### config.mk
export PLATFORM = asap7
export DESIGN_NAME = pdm_cic_decimator
export DESIGN_NICKNAME = d
export VERILOG_FILES = /design/src/rtl/audio_pkg.sv /design/src/rtl/pdm_clk_gen.sv /design/src/rtl/pdm_cic_decimator.sv
export SDC_FILE = /design/constraint.sdc
export NUM_CORES = 1
export LEC_CHECK = 0
export BUFFER_PORTS_ARGS = -buffer_cell BUFx3_ASAP7_75t_R
export CORE_ASPECT_RATIO = 0.9
export CORE_MARGIN = 0.5
export CORE_UTILIZATION = 64
export CORNER = BC
export DETAILED_ROUTE_END_ITERATION = 16
export PLACE_DENSITY = 0.83
export SYNTH_ARGS = -nofsm -noshare
export SYNTH_HDL_FRONTEND = slang
export SYNTH_SLANG_ARGS = --single-unit
### constraint.sdc
# times in ps, capacitances in fF
create_clock -name clk -period 1195 [get_ports clk]
set_input_delay 239 -clock clk [delete_from_list [all_inputs] [get_ports clk]]
set_output_delay 239 -clock clk [all_outputs]
set_load 0.5 [all_outputs]
### src/rtl/audio_pkg.sv
// rtl/audio_pkg.sv - shared audio types, limits and default filter geometry
package audio_pkg;

  typedef logic signed [15:0] pcm_t;

  localparam pcm_t PCM_MAX = 16'sh7fff;
  localparam pcm_t PCM_MIN = 16'sh8000;

  localparam int DEFAULT_R       = 64;
  localparam int DEFAULT_N       = 4;
  localparam int DEFAULT_CLK_DIV = 12;

  // Clamp a 17-bit scaled filter value into the Q15 range; an overflow shows
  // up as disagreeing top two bits, and the sign bit picks the rail.
  function automatic pcm_t sat_pcm(input logic signed [16:0] v);
    if (v[16] != v[15]) begin
      return v[16] ? PCM_MIN : PCM_MAX;
    end
    return v[15:0];
  endfunction

endpackage

### src/rtl/pdm_clk_gen.sv
// rtl/pdm_clk_gen.sv - PDM mic clock divider, data synchroniser and bit strobe
module pdm_clk_gen
  import audio_pkg::*;
#(
  parameter int CLK_DIV = DEFAULT_CLK_DIV
) (
  input  logic clk,
  input  logic reset_n,
  input  logic enable,
  input  logic pdm_data,
  output logic pdm_clk,
  output logic bit_en,
  output logic bit_data
);

  localparam int DIV_W = $clog2(CLK_DIV);
  localparam logic [DIV_W-1:0] DIV_LAST = DIV_W'(CLK_DIV - 1);

  logic [DIV_W-1:0] div_cnt;
  logic [1:0]       sync;

  // Half-period divider; disabling parks the mic clock low so a restart
  // always begins with a full low phase.
  always_ff @(posedge clk or negedge reset_n) begin
    if (!reset_n) begin
      div_cnt <= '0;
      pdm_clk <= 1'b0;
    end else if (!enable) begin
      div_cnt <= '0;
      pdm_clk <= 1'b0;
    end else if (div_cnt == DIV_LAST) begin
      div_cnt <= '0;
      pdm_clk <= ~pdm_clk;
    end else begin
      div_cnt <= div_cnt + 1'b1;
    end
  end

  // Two-flop synchroniser for the asynchronous mic data line.
  always_ff @(posedge clk or negedge reset_n) begin
    if (!reset_n) begin
      sync <= 2'b00;
    end else begin
      sync <= {sync[0], pdm_data};
    end
  end

  // Take the bit at the very end of the high phase, when the mic output has
  // had the longest time to settle through the synchroniser.
  assign bit_en   = enable && pdm_clk && (div_cnt == DIV_LAST);
  assign bit_data = sync[1];

endmodule

### src/rtl/pdm_cic_decimator.sv
// rtl/pdm_cic_decimator.sv - PDM front end with N-stage CIC decimation to Q15 PCM
module pdm_cic_decimator
  import audio_pkg::*;
#(
  parameter int CLK_DIV = DEFAULT_CLK_DIV,
  parameter int R       = DEFAULT_R,
  parameter int N       = DEFAULT_N,
  parameter int ACC_W   = 2 + N * $clog2(R)
) (
  input  logic clk,
  input  logic reset_n,
  input  logic enable,
  input  logic pdm_data,
  output logic pdm_clk,
  output pcm_t sample_out,
  output logic sample_valid
);

  localparam int DEC_W  = $clog2(R);
  localparam int SHIFT  = ACC_W - 17;
  localparam int WARM_W = $clog2(N + 1);

  typedef logic signed [ACC_W-1:0] acc_t;

  logic              bit_en;
  logic              bit_data;
  logic [DEC_W-1:0]  dec_cnt;
  logic              dec_event;
  logic [N-1:0]      stage_vld;
  logic [WARM_W-1:0] warm_cnt;
  acc_t              bit_val;
  acc_t              comb_out;
  logic signed [16:0] scaled;
  logic              unused_lsbs;

  pdm_clk_gen #(
    .CLK_DIV (CLK_DIV)
  ) u_clk_gen (
    .clk      (clk),
    .reset_n  (reset_n),
    .enable   (enable),
    .pdm_data (pdm_data),
    .pdm_clk  (pdm_clk),
    .bit_en   (bit_en),
    .bit_data (bit_data)
  );

  assign bit_val   = bit_data ? acc_t'(1) : acc_t'(-1);
  assign dec_event = bit_en && (&dec_cnt);

  // Decimation phase counter; R is a power of two so it wraps on its own.
  always_ff @(posedge clk or negedge reset_n) begin
    if (!reset_n) begin
      dec_cnt <= '0;
    end else if (!enable) begin
      dec_cnt <= '0;
    end else if (bit_en) begin
      dec_cnt <= dec_cnt + 1'b1;
    end
  end

  // Integrator cascade: each stage adds the freshly updated value of the one
  // before it, so all stages settle within the bit_en cycle. Wrap is relied on.
  for (genvar k = 0; k < N; k++) begin : g_int
    acc_t acc_q;
    acc_t sum;
    if (k == 0) begin : g_first
      assign sum = acc_q + bit_val;
    end else begin : g_rest
      assign sum = acc_q + g_int[k-1].sum;
    end

    // Integrator state, advanced once per PDM bit.
    always_ff @(posedge clk or negedge reset_n) begin
      if (!reset_n) begin
        acc_q <= '0;
      end else if (!enable) begin
        acc_q <= '0;
      end else if (bit_en) begin
        acc_q <= sum;
      end
    end
  end

  // Comb pipeline; stage 0 consumes the integrator result on the decimation
  // cycle, each later stage moves one cycle behind its predecessor.
  for (genvar k = 0; k < N; k++) begin : g_comb
    acc_t c_q;
    acc_t d_q;
    acc_t cin;
    logic adv;
    if (k == 0) begin : g_first
      assign cin = g_int[N-1].sum;
      assign adv = dec_event;
    end else begin : g_rest
      assign cin = g_comb[k-1].c_q;
      assign adv = stage_vld[k-1];
    end

    // Differentiator with its own one-sample delay.
    always_ff @(posedge clk or negedge reset_n) begin
      if (!reset_n) begin
        c_q <= '0;
        d_q <= '0;
      end else if (!enable) begin
        c_q <= '0;
        d_q <= '0;
      end else if (adv) begin
        c_q <= cin - d_q;
        d_q <= cin;
      end
    end
  end

  // Valid tokens that walk alongside the comb stages.
  always_ff @(posedge clk or negedge reset_n) begin
    if (!reset_n) begin
      stage_vld <= '0;
    end else if (!enable) begin
      stage_vld <= '0;
    end else begin
      stage_vld <= {stage_vld[N-2:0], dec_event};
    end
  end

  assign comb_out    = g_comb[N-1].c_q;
  assign scaled      = comb_out[ACC_W-1:SHIFT];
  assign unused_lsbs = ^comb_out[SHIFT-1:0];

  // Output register; the first N results only prime the comb delays, so
  // they update sample_out but never raise the strobe.
  always_ff @(posedge clk or negedge reset_n) begin
    if (!reset_n) begin
      sample_out   <= '0;
      sample_valid <= 1'b0;
      warm_cnt     <= '0;
    end else if (!enable) begin
      sample_valid <= 1'b0;
      warm_cnt     <= '0;
    end else begin
      sample_valid <= 1'b0;
      if (stage_vld[N-1]) begin
        sample_out <= sat_pcm(scaled);
        if (warm_cnt == WARM_W'(N)) begin
          sample_valid <= 1'b1;
        end else begin
          warm_cnt <= warm_cnt + 1'b1;
        end
      end
    end
  end

endmodule

### asap7_excerpts/config.mk
# From asap7/config.mk (excerpt)
# The design's config.mk overrides what is set with ?=.
export DONT_USE_CELLS          = *x1p*_ASAP7* *xp*_ASAP7*
export DONT_USE_CELLS          += SDF* ICG*
export PLACE_DENSITY ?= 0.60
export MIN_ROUTING_LAYER       ?= M2
export MIN_CLK_ROUTING_LAYER   ?= M4
export MAX_ROUTING_LAYER       ?= M7
### asap7_excerpts/tech.lef
# From asap7/lef/asap7_tech_1x_201209.lef (excerpt)
LAYER M2
  TYPE ROUTING ;
  DIRECTION HORIZONTAL ;
  WIDTH 0.018 ;
  PITCH 0.045 0.036 ;
END M2
LAYER M3
  TYPE ROUTING ;
  DIRECTION VERTICAL ;
  PITCH 0.036 ;
  WIDTH 0.018 ;
END M3
LAYER M4
  TYPE ROUTING ;
  DIRECTION HORIZONTAL ;
  PITCH 0.048 ;
  WIDTH 0.024 ;
END M4
LAYER M5
  TYPE ROUTING ;
  DIRECTION VERTICAL ;
  PITCH 0.048 ;
  WIDTH 0.024 ;
END M5
LAYER M6
  TYPE ROUTING ;
  DIRECTION HORIZONTAL ;
  PITCH 0.064 ;
  WIDTH 0.032 ;
END M6
LAYER M7
  TYPE ROUTING ;
  DIRECTION VERTICAL ;
  PITCH 0.064 ;
  WIDTH 0.032 ;
  TYPE ROUTING ;
  DIRECTION VERTICAL ;
END M7
# From asap7/lef/asap7sc7p5t_28_R_1x_220121a.lef (excerpt)
SITE asap7sc7p5t
  CLASS CORE ;
  SIZE 0.054 BY 0.270 ;
END asap7sc7p5t
### asap7_excerpts/setRC.tcl
# From asap7/setRC.tcl (excerpt)
# Resistance in kohm and capacitance in fF, per um of wire. Final timing uses extracted values instead.
set_layer_rc -layer M2 -resistance 4.62311E-02 -capacitance 1.84542E-01
set_layer_rc -layer M3 -resistance 3.63251E-02 -capacitance 1.53955E-01
set_layer_rc -layer M4 -resistance 2.03083E-02 -capacitance 1.89434E-01
set_layer_rc -layer M5 -resistance 1.93005E-02 -capacitance 1.71593E-01
set_layer_rc -layer M6 -resistance 1.18619E-02 -capacitance 1.76146E-01
set_layer_rc -layer M7 -resistance 1.25311E-02 -capacitance 1.47030E-01
set_wire_rc -signal -resistance 3.23151E-02 -capacitance 1.73323E-01
set_wire_rc -clock -resistance 5.13971E-02 -capacitance 1.44549E-01
### asap7_excerpts/cells.lib
/* Excerpt of the cell library that the flow read, with its values unchanged. It holds, for a
   selection of cell families, the type with the most instances after synthesis (run 1). Some cells
   of the worst setup path after layout (run 1) are included. Delay tables are given for some arcs
   of that path. Of an arc's conditions, only those that set its delay on the path are kept. Further
   tables are examples, with their first few index points only. All files have the units and
   conditions of the first. Other cells, attributes and tables are omitted. */
/* asap7/lib/NLDM/asap7sc7p5t_AO_RVT_FF_nldm_211120.lib.gz */
library (asap7sc7p5t_AO_RVT_FF_nldm_211120) {
  delay_model : table_lookup;
  capacitive_load_unit (1,ff);
  leakage_power_unit : "1pW";
  time_unit : "1ps";
  voltage_unit : "1V";
  nom_temperature : 0;
  nom_voltage : 0.77;
  operating_conditions (PVT_0P77V_0C) {
    process : 1;
    temperature : 0;
    voltage : 0.77;
  }
  lu_table_template (delay_template_7x7_x1) {
    variable_1 : input_net_transition;
    variable_2 : total_output_net_capacitance;
  }
  cell (AO211x2_ASAP7_75t_R) {
    area : 0.23328;
    pin (Y) {
      direction : output;
      function : "(A1 * A2) + (B) + (C)";
      timing () {
        related_pin : "C";
        timing_sense : positive_unate;
        timing_type : combinational;
        when : "(A1 * !A2 * !B)";
        cell_fall (delay_template_7x7_x1) {
          index_1 ("5, 10, 20, 40, 80, 160, 320");
          index_2 ("1.44, 2.88, 5.76, 11.52, 23.04, 46.08, 92.16");
          values ( \
            "16.0451, 18.5376, 22.6648, 29.91, 43.5409, 70.3462, 123.819", \
            "17.4305, 19.9253, 24.1194, 31.3648, 44.9511, 71.7808, 125.26", \
            "20.1324, 22.6113, 26.7289, 33.9786, 47.6125, 74.4247, 127.898", \
            "23.9748, 26.5362, 30.7553, 38.1883, 51.88, 78.707, 132.185", \
            "29.3042, 31.9051, 36.1497, 43.5792, 57.4114, 84.4443, 137.91", \
            "35.9565, 38.8431, 43.2636, 50.7201, 64.4597, 91.3542, 145.17", \
            "44.3456, 47.6703, 52.5368, 60.2668, 74.0569, 100.876, 154.536" \
          );
        }
      }
    }
    pin (A1) {
      direction : input;
      capacitance : 0.99904;
    }
    pin (A2) {
      direction : input;
      capacitance : 0.946684;
    }
    pin (B) {
      direction : input;
      capacitance : 0.903784;
    }
    pin (C) {
      direction : input;
      capacitance : 0.944065;
    }
  }
}
/* asap7/lib/NLDM/asap7sc7p5t_INVBUF_RVT_FF_nldm_220122.lib.gz */
library (asap7sc7p5t_INVBUF_RVT_FF_nldm_211120) {
  cell (INVx1_ASAP7_75t_R) {
    area : 0.04374;
    leakage_power () {
      value : 32.6162;
    }
    pin (Y) {
      direction : output;
      function : "!A";
    }
    pin (A) {
      direction : input;
      capacitance : 0.683716;
    }
  }
}
/* asap7/lib/NLDM/asap7sc7p5t_OA_RVT_FF_nldm_211120.lib.gz */
library (asap7sc7p5t_OA_RVT_FF_nldm_211120) {
  power_lut_template (power_template_7x7_x1) {
    variable_1 : input_transition_time;
    variable_2 : total_output_net_capacitance;
  }
  cell (OA211x2_ASAP7_75t_R) {
    area : 0.11664;
    leakage_power () {
      value : 109.87;
    }
    pin (Y) {
      direction : output;
      function : "(A1 * B * C) + (A2 * B * C)";
      internal_power () {
        related_pin : "C";
        when : "(!A1 * A2 * B)";
        rise_power (power_template_7x7_x1) {
          index_1 ("5, 10, 20");
          index_2 ("1.44, 2.88, 5.76");
          values ( \
            "0.241871, 0.248194, 0.257926", \
            "0.239628, 0.245737, 0.255553", \
            "0.236844, 0.242005, 0.245015" \
          );
        }
      }
    }
    pin (A1) {
      direction : input;
      capacitance : 0.541166;
    }
    pin (A2) {
      direction : input;
      capacitance : 0.570419;
    }
    pin (B) {
      direction : input;
      capacitance : 0.437017;
    }
    pin (C) {
      direction : input;
      capacitance : 0.447261;
    }
  }
}
/* asap7/lib/NLDM/asap7sc7p5t_SIMPLE_RVT_FF_nldm_211120.lib.gz */
library (asap7sc7p5t_SIMPLE_RVT_FF_nldm_250407) {
  lu_table_template (delay_template_7x7) {
    variable_1 : input_net_transition;
    variable_2 : total_output_net_capacitance;
  }
  cell (FAx1_ASAP7_75t_R) {
    area : 0.20412;
    pin (CON) {
      direction : output;
      function : "(!A * !B) + (!A * !CI) + (!B * !CI)";
      timing () {
        related_pin : "B";
        timing_sense : negative_unate;
        timing_type : combinational;
        when : "(A * !CI)";
        cell_fall (delay_template_7x7) {
          index_1 ("5, 10, 20, 40, 80, 160, 320");
          index_2 ("0.72, 1.44, 2.88, 5.76, 11.52, 23.04, 46.08");
          values ( \
            "12.1861, 15.2073, 21.0889, 32.6636, 55.6638, 101.554, 193.231", \
            "13.5649, 16.6264, 22.5406, 34.1489, 57.1813, 103.072, 194.743", \
            "16.4631, 19.5495, 25.5166, 37.1757, 60.2426, 106.16, 197.9", \
            "20.6092, 24.6017, 31.4497, 43.2832, 66.3856, 112.353, 204.113", \
            "25.8589, 31.0732, 40.0173, 54.7213, 78.7286, 124.796, 216.546", \
            "32.4544, 39.1303, 50.9079, 70.1177, 100.903, 149.663, 241.499", \
            "40.5591, 49.2932, 64.423, 89.4642, 129.897, 192.978, 291.575" \
          );
        }
      }
    }
    pin (SN) {
      direction : output;
      function : "(A * B * !CI) + (A * !B * CI) + (!A * B * CI) + (!A * !B * !CI)";
    }
    pin (A) {
      direction : input;
      capacitance : 2.04328;
    }
    pin (B) {
      direction : input;
      capacitance : 2.24198;
    }
    pin (CI) {
      direction : input;
      capacitance : 1.65129;
    }
  }
  cell (NAND2x1_ASAP7_75t_R) {
    area : 0.08748;
    cell_leakage_power : 73.0228;
    leakage_power () {
      value : 73.0228;
    }
    pin (Y) {
      direction : output;
      function : "(!A) + (!B)";
    }
    pin (A) {
      direction : input;
      capacitance : 1.07898;
    }
    pin (B) {
      direction : input;
      capacitance : 1.08055;
    }
  }
}
/* asap7/lib/NLDM/asap7sc7p5t_SEQ_RVT_FF_nldm_220123.lib */
library (asap7sc7p5t_SEQ_RVT_FF_nldm_220123) {
  power_lut_template (passive_power_template_7x1) {
    variable_1 : input_transition_time;
  }
  cell (DFFASRHQNx1_ASAP7_75t_R) {
    area : 0.37908;
    leakage_power () {
      value : 190.671;
    }
    pin (QN) {
      direction : output;
      function : "IQN";
    }
    pin (CLK) {
      direction : input;
      capacitance : 0.503152;
      internal_power () {
        when : "(!D * !RESETN * !SETN * !QN)";
        rise_power (passive_power_template_7x1) {
          index_1 ("5, 10");
          values ( \
            "0.3345, 0.32966" \
          );
        }
      }
    }
    pin (D) {
      direction : input;
      capacitance : 0.623429;
    }
    pin (RESETN) {
      direction : input;
      capacitance : 0.802909;
    }
    pin (SETN) {
      direction : input;
      capacitance : 1.16446;
    }
    ff (IQN,IQNN) {
      clear : "!SETN";
      clocked_on : "CLK";
      next_state : "!D";
      preset : "!RESETN";
    }
  }
}
; ---- Word-level counts from Yosys, hierarchy flattened
; Cells that the tools add are included.
[classes]
n_addsub = 11
eq_ne = 11
muxes = 44
bitwise_logic = 1
n_reduce_logical = 6
[op_table]
columns = op, n
row1 = $mux 26, 25
row2 = $add 26x26->26, 4
row3 = $sub 26x26->26, 4
row4 = $mux 16, 3
row5 = $ne 2x1->1 const B, 7
row6 = $mux 4, 3
row7 = $mux 6, 2
row8 = $mux 3, 3
row9 = $mux 1, 8
row10 = $add 6x1->6 const B, 1
row11 = $reduce_and 6->1, 1
row12 = $add 4x1->4 const B, 1
row13 = $eq 4x4->1 const B, 1
row14 = $reduce_and 2->1, 2
row15 = $add 3x1->3 const B, 1
row16 = $eq 3x3->1 const B, 1
row17 = $logic_and 1x1->1, 3
row18 = $ne 2x2->1 const B, 1
row19 = $ne 1x1->1, 1
row20 = $not 1->1, 1
[word_totals]
regBits = 349
input_bits = 4
output_inout_bits = 18
elab_cells = 93

; ---- Logic depth before layout (Yosys ltp)
; Gate-level depths: netlist (run 1).
[depth]
depth_word = 8
mapped_depth = 36
mapped_depth_nobuf = 33

; ---- Cells and area by module
; Synthesis (run 1) repeated with hierarchy kept, for this count alone.
[hier_totals]
cells_unflattened = 2950
hier_area_um2 = 408.794
[modules_own_cells]
columns = module, instances, cells_per_inst, area_per_inst_um2, seq_area_each_um2
row1 = pdm_cic_decimator, 1, 2922, 404.303, 126.234
row2 = pdm_clk_gen, 1, 28, 4.491, 2.654

; ---- Worst setup path after synthesis (run 1)
; Ideal clock, no wire load.
[synth_path]
path_kind = register to register
start = reg u_clk_gen.sync[1]
end = reg g_comb[0].c_q[24]
setup_ps = 15.3
arrival_time_ps = 955.8
required_time_ps = 1179.7
slack_ps = 223.9
stages_incl_launch_ff = 34
path_buffers = 6
synth_period_minus_slack_ps = 971.1
cell_sequence = DFFASRHQNx1 > BUFx6f > BUFx2 > BUFx2 > BUFx2 > BUFx2 > XNOR2x2 > FAx1 > OA22x2 > AOI22x1 > FAx1 > FAx1 > INVx1 > MAJx2 > MAJx2 > MAJx2 > OA221x2 > OA33x2 > MAJx2 > AO21x1 > AO22x2 > BUFx6f > AO211x2 > AO221x1 > AO222x2 > OA211x2 > MAJx2 > MAJx2 > FAx1 > XNOR2x2 > OR3x1 > AO221x1 > AO21x1 > NAND3x1
[synth_via]
elab_chain_cells = 8
[synth_rtl]
columns = item, line_no
row1 = start: declaration, pdm_clk_gen.sv:20  ; logic [1:0] sync;
row2 = start signal: assignment, pdm_clk_gen.sv:44  ; sync <= {sync[0], pdm_data};
row3 = $mux 26, pdm_cic_decimator.sv:48  ; assign bit_val = bit_data ? acc_t'(1) : acc_t'(-1);
row4 = $add 26x26->26, pdm_cic_decimator.sv:68  ; assign sum = acc_q + bit_val;
row5 = $add 26x26->26 (3 in a row), pdm_cic_decimator.sv:70  ; assign sum = acc_q + g_int[k-1].sum;
row6 = $sub 26x26->26, pdm_cic_decimator.sv:109  ; c_q <= cin - d_q;
row7 = $mux 26, pdm_cic_decimator.sv:108  ; end else if (adv) begin
row8 = $mux 26, pdm_cic_decimator.sv:105  ; end else if (!enable) begin
row9 = end signal: assignment, pdm_cic_decimator.sv:109
row10 = end: declaration, pdm_cic_decimator.sv:88  ; acc_t c_q;
; No other way between the ends. The select of a mux whose other input is x is not followed.
; A chain may end at the register's enable or synchronous reset.

; ---- Final worst setup path (run 1)
[layout_path]
start = reg g_int[0].acc_q[0]
end = reg g_comb[0].c_q[24]
[layout_via]
elab_chain_cells = 7
[layout_rtl]
columns = item, line_no
row1 = start: declaration, pdm_cic_decimator.sv:65  ; acc_t acc_q;
row2 = start signal: assignment, pdm_cic_decimator.sv:80  ; acc_q <= sum;
row3 = $add 26x26->26, pdm_cic_decimator.sv:68
row4 = $add 26x26->26 (3 in a row), pdm_cic_decimator.sv:70
row5 = $sub 26x26->26, pdm_cic_decimator.sv:109
row6 = $mux 26, pdm_cic_decimator.sv:108
row7 = $mux 26, pdm_cic_decimator.sv:105
; No other way between the ends. The select of a mux whose other input is x is not followed.

; ---- The excerpt's cells in the synthesized netlist (run 1)
[synth_cell_usage]
columns = cell_type, n, area_um2
row1 = DFFASRHQNx1, 340, 128.887
row2 = NAND2x1, 280, 24.494
row3 = INVx1, 261, 11.416
row4 = OA211x2, 222, 25.894
row5 = FAx1, 23, 4.695
row6 = AO211x2, 17, 3.966
row7 = types not in the excerpt (44), 1624, 186.945
row8 = all cells, 2767, 386.297

; ---- Cell delays on the worst setup path of the routed design (run 1)
; With extracted wires. A load is pins plus wire; the timer also models wire resistance, so a delay can differ from the table's value at that load.
[layout_launch]
path_kind = register to register
launch_clock_arrival_ps = 69.8
[layout_arcs]
columns = cell_type, arc, edge_in_out, wire_delay_in_ps, input_slew_ps, fanout, load_fF, cell_delay_ps, t_out_ps
row1 = DFFASRHQNx1, CLK->QN, rise->rise, 0.0, 14.1, 9, 8.65, 66.6, 136.4
row2 = INVx1, A->Y, rise->fall, 0.5, 62.4, 3, 4.09, 25.8, 162.7
row3 = FAx1, B->CON, fall->rise, 0.3, 35.0, 6, 5.86, 50.7, 213.7
row4 = FAx1, CON->SN, rise->fall, 0.0, 83.3, 1, 0.85, 18.3, 232.1
row5 = INVx1, A->Y, fall->rise, 0.1, 26.3, 2, 3.25, 18.7, 250.8
row6 = FAx1, B->CON, rise->fall, 0.3, 25.3, 3, 3.18, 28.3, 279.4
row7 = INVx1, A->Y, fall->rise, 0.2, 40.2, 2, 2.36, 19.2, 298.7
row8 = FAx1, CI->SN, rise->fall, 0.2, 24.1, 4, 4.81, 81.5, 380.4
row9 = OA22x2, B1->Y, fall->fall, 0.8, 98.3, 1, 1.20, 33.9, 415.2
row10 = AOI22x1, B1->Y, fall->rise, 0.1, 10.9, 2, 3.20, 17.0, 432.3
row11 = FAx1, CI->SN, rise->fall, 0.4, 42.8, 2, 3.45, 71.4, 504.1
row12 = FAx1, B->CON, fall->rise, 0.3, 71.8, 1, 0.77, 30.6, 535.1
row13 = [... 9 more ...], --, --, --, --, --, --, --, --
row14 = AO211x2, C->Y, fall->fall, 0.7, 36.9, 2, 1.63, 23.6, 780.4
row15 = AO221x1, A1->Y, fall->fall, 0.3, 9.0, 2, 1.76, 24.6, 805.3
row16 = AO222x2, B1->Y, fall->fall, 0.2, 15.0, 1, 0.47, 29.6, 835.1
row17 = OA211x2, B->Y, fall->fall, 0.0, 8.7, 2, 2.94, 29.7, 864.8
row18 = MAJx2, C->Y, fall->fall, 0.2, 15.1, 1, 1.14, 21.5, 886.5
row19 = MAJx2, C->Y, fall->fall, 0.1, 8.8, 1, 1.75, 21.0, 907.6
row20 = FAx1, CI->SN, fall->rise, 0.1, 10.0, 6, 4.90, 76.5, 984.2
row21 = XNOR2x2, B->Y, rise->fall, 0.7, 103.2, 2, 1.41, 35.3, 1020.2
row22 = OR3x1, C->Y, fall->fall, 0.2, 10.2, 2, 1.58, 23.6, 1044.0
row23 = AO221x1, C->Y, fall->fall, 0.1, 16.1, 1, 0.80, 23.7, 1067.8
row24 = AO21x1, B->Y, fall->fall, 0.1, 9.5, 1, 1.41, 18.0, 1085.9
row25 = NAND3x1, C->Y, fall->rise, 0.1, 10.7, 1, 0.66, 12.6, 1098.6
[layout_path_end]
arrival_time_ps = 1098.7
required_time_ps = 1247.3
slack_ps = 148.6

==> key figures, run 1 <==
Synthesis
  • Post-synth top area cell: DFFASRHQNx1
  • Post-synth top area share: 33.4%
  • Syn Area/Cell: 0.140 um^2
  • Main synth FF type: DFFASRHQNx1
  • Largest family of logic cells by synthesized area: compound AO/OA/AOI/OAI gates
  • Xor/xnor share of the synthesized area: 13.3%
  • Compound-Gate Fraction of Synth Area: 20.9%
  • Register area share after synthesis: 33.4%
  • Simple-Gate Fraction of Synth Area: 18.6%
  • Synthesized instance count: 2767
  • Count of cell types in the netlist: 50
  • Ranking of synthesized cells by area: DFFASRHQNx1 33%, XNOR2x2 8.9%, OA211x2 6.7%, MAJx2 6.5%, NAND2x1 6.3%
  • Warnings, synthesis: 1
  • Post-synth ARST share: 100%
  • Synth Register Bits: 340
  • Post-synthesis adder-cell area fraction: 7.70%
  • Mapped Area: 386 um^2

Clock tree
  • Root buf cell: BUFx8
  • CTS Buffer Depth: 3
  • H-tree Lvls: 1
  • CTS tree: built
  • Hold_buf cts: 0
  • Insertion delay to the later sink of the worst-skew pair: 72 ps
  • Setup Fix Bufs, Post-CTS: 0
  • CTS Buf Count: 19
  • CTS clk-pin slew, worst paths: 14 ps
  • CTS Sinks: 340
  • Post-cts sizing count: 0

Die
  • Die Ht: 24.3 um
  • Chip width: 26.9 um
  • Die area: 654 um^2
  • Core area: 599 um^2
  • Number of I/O pins: 22
  • Initial Util: 64.5%
  • Row cnt: 86

Worst hold path
  • Hold endpoint: g_int[2].acc_q[25]
  • Hold path depth: 1
  • Hold wc startpoint: g_int[2].acc_q[25]
  • Hold/Removal Path Class: reg2reg

Outcome
  • Status: complete, but fails checks
  • Failing checks: max-slew violations

Timing
  • Max Slew Vio Count: 67
  • Final setup viols: 0
  • Setup TNS: 0 ps
  • Slew Limit Headroom: -7.28%
  • Final period util: 87.6%
  • RSZ-0062 raised after global routing: no
  • Fmax: 956 MHz
  • Final clock skew: 7.47 ps
  • Final hold vios: 0
  • Tmin final: 1046 ps
  • Worst-Margin Slew: 343 ps

Flow run
  • Max Cap Viol: 0

Worst setup path
  • Family with the most delay on the worst path: adder cells
  • Worst-case reg-to-reg path depth: 31
  • Internal reg-to-reg setup slack: 149 ps
  • Data arrival, critical path: 1099 ps
  • Worst path buffer plus inverter count: 4
  • Crit Path Max Fanout: 9
  • Origin of the critical flop-to-flop path: g_int[0].acc_q[0]
  • Crit-path max cell delay: 82 ps
  • Critical path capture point type: flip-flop
  • Crit path kind: reg2reg
  • R2R Path End: g_comb[0].c_q[24]
  • CP max stage cell: FAx1
  • Crit path required time: 1247 ps
  • Startpoint Class: flip-flop

Detailed routing
  • Vias per std cell: 7.84
  • DRC Markers: 0
  • Total Routed Length: 6.52 mm
  • Routed Antenna Nets: 0
  • Vias: 25300
  • DR WL/cell: 2.02 um
  • Initial drt markers: 852
  • Wire length on M4: 512 um
  • Drt first pass iters: 4
  • M2 WL: 2.38 mm
  • M3 WL: 3.55 mm

Placed design
  • Detailed placement HPWL: 4.54 mm
  • Routability cong.: 0.545
  • IO Port Bufs: 21
  • Placed cell areas: 399 um^2

Layout
  • Layout area overhead: 5.29%
  • Proportion of layout cells with a drive suffix above 1: 38.1%
  • Core Util, Final: 67.9%
  • Most frequent cells in the layout: 340 x DFFASRHQNx1, 340 x TIEHIx1, 280 x NAND2x1, 261 x INVx1, 222 x OA211x2
  • # fillers: 2918
  • Number of inserted diodes: 0
  • Fin area: 407 um^2
  • Fin nets: 3031

GRT
  • Overall Global Routing Usage: 11.9%
  • Via count of the first global-routing pass: 23100
  • Total grt overflow: 0
  • First-pass GRT wire length: 10.8 mm
  • Largest net degree at the start of global routing: 177

Power
  • Tot Pwr: 637 uW
  • P_leak: 0.247 uW
  • Peak supply drop: 1290 uV
  • PD cells: 1570 mW/mm^2
cells by family (layout without fill, tap and decap cells):
family / Yosys count / after routing
other: 1 / 340
DFF: 340 / 340
xor gates and xnor gates: 320 / 320
AOI/OAI and AO/OA: 679 / 679
adders and majority gates: 214 / 214
and+or+nand+nor: 796 / 796
buffers and inverters: 417 / 328
sequential cells by signal (all words and copies together), names as in the netlist, 2 cells and up:
signal,cells
dec_cnt,6
g_comb.d_q,104
u_clk_gen.div_cnt,4
warm_cnt,3
sample_out,16
g_comb.c_q,78
comb_out,17
stage_vld,4
u_clk_gen.sync,2
g_int.acc_q,104
metrics by stage:
| stage | instances | setup WS [ps] | hold slack [ps] |
|---|---|---|---|
| 2_1_floorplan | 3106 | 224 | 30.8 |
| 3_3_place_gp | 3198 | 182 | 39.9 |
| 3_5_place_dp | 3198 | 164 | 40.8 |
| 4_1_cts | 3232 | 157 | 40.9 |
| 5_1_grt | 3233 | 115 | 40.1 |
| 6_report | 3233 | 149 | 40.4 |
worst max-delay path by stage:
stage,start,endpoint,slack [ps],cells past startpoint
after floorplan,u_clk_gen.sync[1],g_comb[0].c_q[24],224,33
after global placement,g_int[0].acc_q[0],g_comb[0].c_q[24],182,31
after detailed placement,g_int[0].acc_q[0],g_comb[0].c_q[24],164,31
after CTS,g_int[0].acc_q[0],g_comb[0].c_q[24],157,31
after global routing,g_int[0].acc_q[0],g_comb[0].c_q[24],115,31
final,g_int[0].acc_q[0],g_comb[0].c_q[24],149,31
worst register-to-register path, delay by kind of cell (launching register included):
kind            cells  stage delay (ps)
fa+ha+maj          12              502
compound gates     12              305
buf+inv             4               83
flops               1               67
simple gates        2               36
xor+xnor            1               36
report_power, final:
group | internal, uW | switching [uW] | leakage, uW
Combinational | 33.7 | 58.3 | 0.206
Sequential | 232 | 0.691 | 0.0338
Clock | 150 | 162 | 0.00693
Total | 416 | 221 | 0.247
per-layer routing:
metal,GRT usage [%],vias up,part of all wire [%]
M7,0,-,0
M6,0,0,0
M5,1.11,0,1.2
M4,1.08,61,7.9
M3,27.0,1301,54
M2,28.3,14400,36
M1,-,9601,-
Yosys cell counts, types with 19 or more instances:
| cell | count |
|---|---|
| NOR2x1 | 41 |
| OA21x2 | 60 |
| MAJx2 | 191 |
| OA211x2 | 222 |
| DFFASRHQNx1 | 340 |
| AND3x1 | 91 |
| OAI21x1 | 34 |
| XNOR2x2 | 215 |
| OR3x1 | 62 |
| INVx1 | 261 |
| AND4x1 | 27 |
| OR2x2 | 54 |
| AND2x2 | 179 |
| FAx1 | 23 |
| AO21x1 | 187 |
| OR4x1 | 35 |
| AO221x1 | 28 |
| AOI211x1 | 19 |
| BUFx2 | 144 |
| NAND2x1 | 280 |
| XOR2x2 | 94 |
cell type report:
class	instances	area [um^2]	share of cell area [%]
Timing Repair Buffer	33	3.46	0.850
Multi-Input combinational cell	2009	234	57.6
Tap cell	216	6.30	1.55
Clock inverter	11	1.55	0.380
Inverter	261	11.4	2.81
Tie cell	340	14.9	3.66
Sequential cell	340	129	31.7
Clock buffer	23	6.11	1.50
(Power assumes the default switching activity.)
==> run 2, diff against run 1 <==
--- a/config.mk
+++ b/config.mk
@@ -8,10 +8,10 @@
 export BUFFER_PORTS_ARGS = -buffer_cell BUFx3_ASAP7_75t_R
 export CORE_ASPECT_RATIO = 0.9
 export CORE_MARGIN = 0.5
-export CORE_UTILIZATION = 64
+export CORE_UTILIZATION = 50
 export CORNER = BC
 export DETAILED_ROUTE_END_ITERATION = 16
-export PLACE_DENSITY = 0.83
+export PLACE_DENSITY = 0.68
 export SYNTH_ARGS = -nofsm -noshare
 export SYNTH_HDL_FRONTEND = slang
 export SYNTH_SLANG_ARGS = --single-unit
==> run 2 against run 1 <==
Compared with the run above:
- the run now ends clean
- clock skew up 3.1 ps
- fmax up 0.25%
- count of clock-buffer cells in the layout up 5
- first-iteration DRC count down 33%
- wire length up 3.1%
- sequential share of layout area about the same
- critical path depth unchanged
- die area up 27%
==> key figures, run 2 (same netlist as run 1, synthesis figures left out) <==
Detailed routing
  • Vias per std cell: 7.74 (-1.3%)
  • Total Routed Length: 6.72 mm (+3.1%)
  • DR WL/cell: 2.06 um (+2.2%)
  • Initial drt markers: 570 (-33%)
  • DRC Markers: 0 (unchanged)
  • Drt first pass iters: 4 (unchanged)
  • Vias: 25200 (-0.47%)
  • Routed Antenna Nets: 0 (unchanged)

Worst setup path
  • Crit Path Max Fanout: 9 (unchanged)
  • Internal reg-to-reg setup slack: 151 ps (+3 ps)
  • Startpoint Class: flip-flop
  • Crit path kind: reg2reg
  • CP max stage cell: FAx1
  • Data arrival, critical path: 1097 ps (about the same)
  • Worst path buffer plus inverter count: 4 (unchanged)
  • Origin of the critical flop-to-flop path: g_int[0].acc_q[0]
  • Crit path required time: 1249 ps (about the same)
  • Worst-case reg-to-reg path depth: 31 (unchanged)
  • Family with the most delay on the worst path: adder cells
  • R2R Path End: g_comb[0].c_q[24]
  • Crit-path max cell delay: 82 ps (about the same)
  • Critical path capture point type: flip-flop

Timing
  • Tmin final: 1044 ps (-2.64 ps)
  • Final setup viols: 0 (unchanged)
  • Final clock skew: 10.5 ps (+3.06 ps)
  • Slew Limit Headroom: 22.2% (+29 points)
  • RSZ-0062 raised after global routing: no
  • Fmax: 958 MHz (+0.25%)
  • Setup TNS: 0 ps (unchanged)
  • Max Slew Vio Count: 0 (-100%)
  • Worst-Margin Slew: 249 ps (-94.4 ps)
  • Final hold vios: 0 (unchanged)
  • Final period util: 87.3% (-0.22 points)

Placed design
  • IO Port Bufs: 21 (unchanged)
  • Detailed placement HPWL: 4.66 mm (+2.5%)
  • Routability cong.: 0.560 (+2.8%)
  • Placed cell areas: 400 um^2 (+0.24%)
  • Dpl cells: 3227 (+0.91%)

Clock tree
  • Root buf cell: BUFx8
  • CTS tree: built
  • CTS Sinks: 340 (unchanged)
  • CTS Buf Count: 20 (+1)
  • H-tree Lvls: 1 (unchanged)
  • Setup Fix Bufs, Post-CTS: 0 (unchanged)
  • Hold_buf cts: 0 (unchanged)
  • Insertion delay to the later sink of the worst-skew pair: 76 ps (+5 ps)
  • Post-cts sizing count: 0 (unchanged)
  • CTS clk-pin slew, worst paths: 13 ps (about the same)
  • CTS Buffer Depth: 3 (unchanged)

Power
  • Tot Pwr: 645 uW (+1.2%)
  • PD cells: 1580 mW/mm^2 (+1.1%)
  • P_leak: 0.247 uW (about the same)
  • Peak supply drop: 1210 uV (-6.3%)

Die
  • Chip width: 30.3 um (+13%)
  • Row cnt: 97 (+13%)
  • Number of I/O pins: 22 (unchanged)
  • Core area: 765 um^2 (+28%)
  • Die Ht: 27.4 um (+13%)
  • Initial Util: 50.5% (-14 points)
  • Die area: 829 um^2 (+27%)

Worst hold path
  • Hold path depth: 1 (unchanged)
  • Hold endpoint: g_int[2].acc_q[25]
  • Hold wc startpoint: g_int[2].acc_q[25]
  • Hold/Removal Path Class: reg2reg

Flow run
  • Max Cap Viol: 0 (unchanged)

Layout
  • Area taken by multi-input logic gates: 234 um^2 (unchanged)
  • FF+latch area: 129 um^2 (unchanged)
  • Layout area overhead: 5.43%
  • # fillers: 3887 (+33%)
  • Fin area: 407 um^2 (+0.14%)
  • Most frequent cells in the layout: 340 x DFFASRHQNx1, 340 x TIEHIx1, 280 x NAND2x1, 261 x INVx1, 222 x OA211x2
  • Number of inserted diodes: 0 (unchanged)
  • Proportion of layout cells with a drive suffix above 1: 38.1% (unchanged)
  • Final Non-Filler Cells: 3260 (+0.84%)
  • Fin nets: 3033 (+0.066%)
  • Top flop regs: g_comb.d_q (104), g_int.acc_q (104), g_comb.c_q (78)

GRT
  • Via count of the first global-routing pass: 22900 (-1.0%)
  • Largest net degree at the start of global routing: 159 (-10%)
  • Overall Global Routing Usage: 9.61% (-2.3 points)
  • First-pass GRT wire length: 11.0 mm (+2.0%)
  • Total grt overflow: 0 (unchanged)

Outcome
  • Status: finished, final reports clean
run 2: through the flow:
| stage | util (%) | setup WS, ps | hold WS (ps) |
|---|---|---|---|
| CTS | 53.2 | 150 | 40.4 |
| finish | 53.2 | 151 | 40.6 |
| floorplan | - | 224 | 30.8 |
| detailed placement | 52.2 | 159 | 40.2 |
| global placement | 52.2 | 173 | 40.0 |
| global route | 53.2 | 115 | 41.4 |
run 2: power by group:
group / total [uW] / internal (uW) / switching, uW
logic: 92.1 / 33.6 / 58.3
registers: 233 / 233 / 0.860
clock network: 319 / 162 / 157
run 2: worst max path at each step:
stage	to	startpoint	cells after the start	slack, ps
2_1_floorplan	g_comb[0].c_q[24]	u_clk_gen.sync[1]	33	224
3_3_place_gp	g_comb[0].c_q[24]	g_int[0].acc_q[0]	31	173
3_5_place_dp	g_comb[0].c_q[24]	g_int[0].acc_q[0]	31	159
4_1_cts	g_comb[0].c_q[24]	g_int[0].acc_q[0]	31	150
5_1_grt	g_comb[0].c_q[24]	g_int[0].acc_q[0]	31	115
6_report	g_comb[0].c_q[24]	g_int[0].acc_q[0]	31	151
run 2: cell type report:
| class | count | share of cell area, % |
|---|---|---|
| tie cells | 340 | 3.65 |
| well taps | 243 | 1.74 |
| clock buffers | 28 | 1.69 |
| inverters | 261 | 2.80 |
| repair buffers | 34 | 0.813 |
| flip-flops and latches | 340 | 31.6 |
| clock inverters | 5 | 0.175 |
| multi-input cells | 2009 | 57.5 |
run 2: metal layers:
metal	wire [um]	up-vias	track usage [%]
M7	0	-	0
M2	2680	14600	23.3
M4	426	55	1.12
M1	-	9604	-
M5	82	0	0.888
M3	3530	1000	21.2
M6	0	0	0
run 2: worst register-to-register path, delay by kind of cell (launching register included):
| family | cells | stage delay (ps) |
|---|---|---|
| compound gates | 12 | 305 |
| xor+xnor | 1 | 36 |
| fa+ha+maj | 12 | 498 |
| buf+inv | 4 | 85 |
| flops | 1 | 66 |
| simple gates | 2 | 37 |
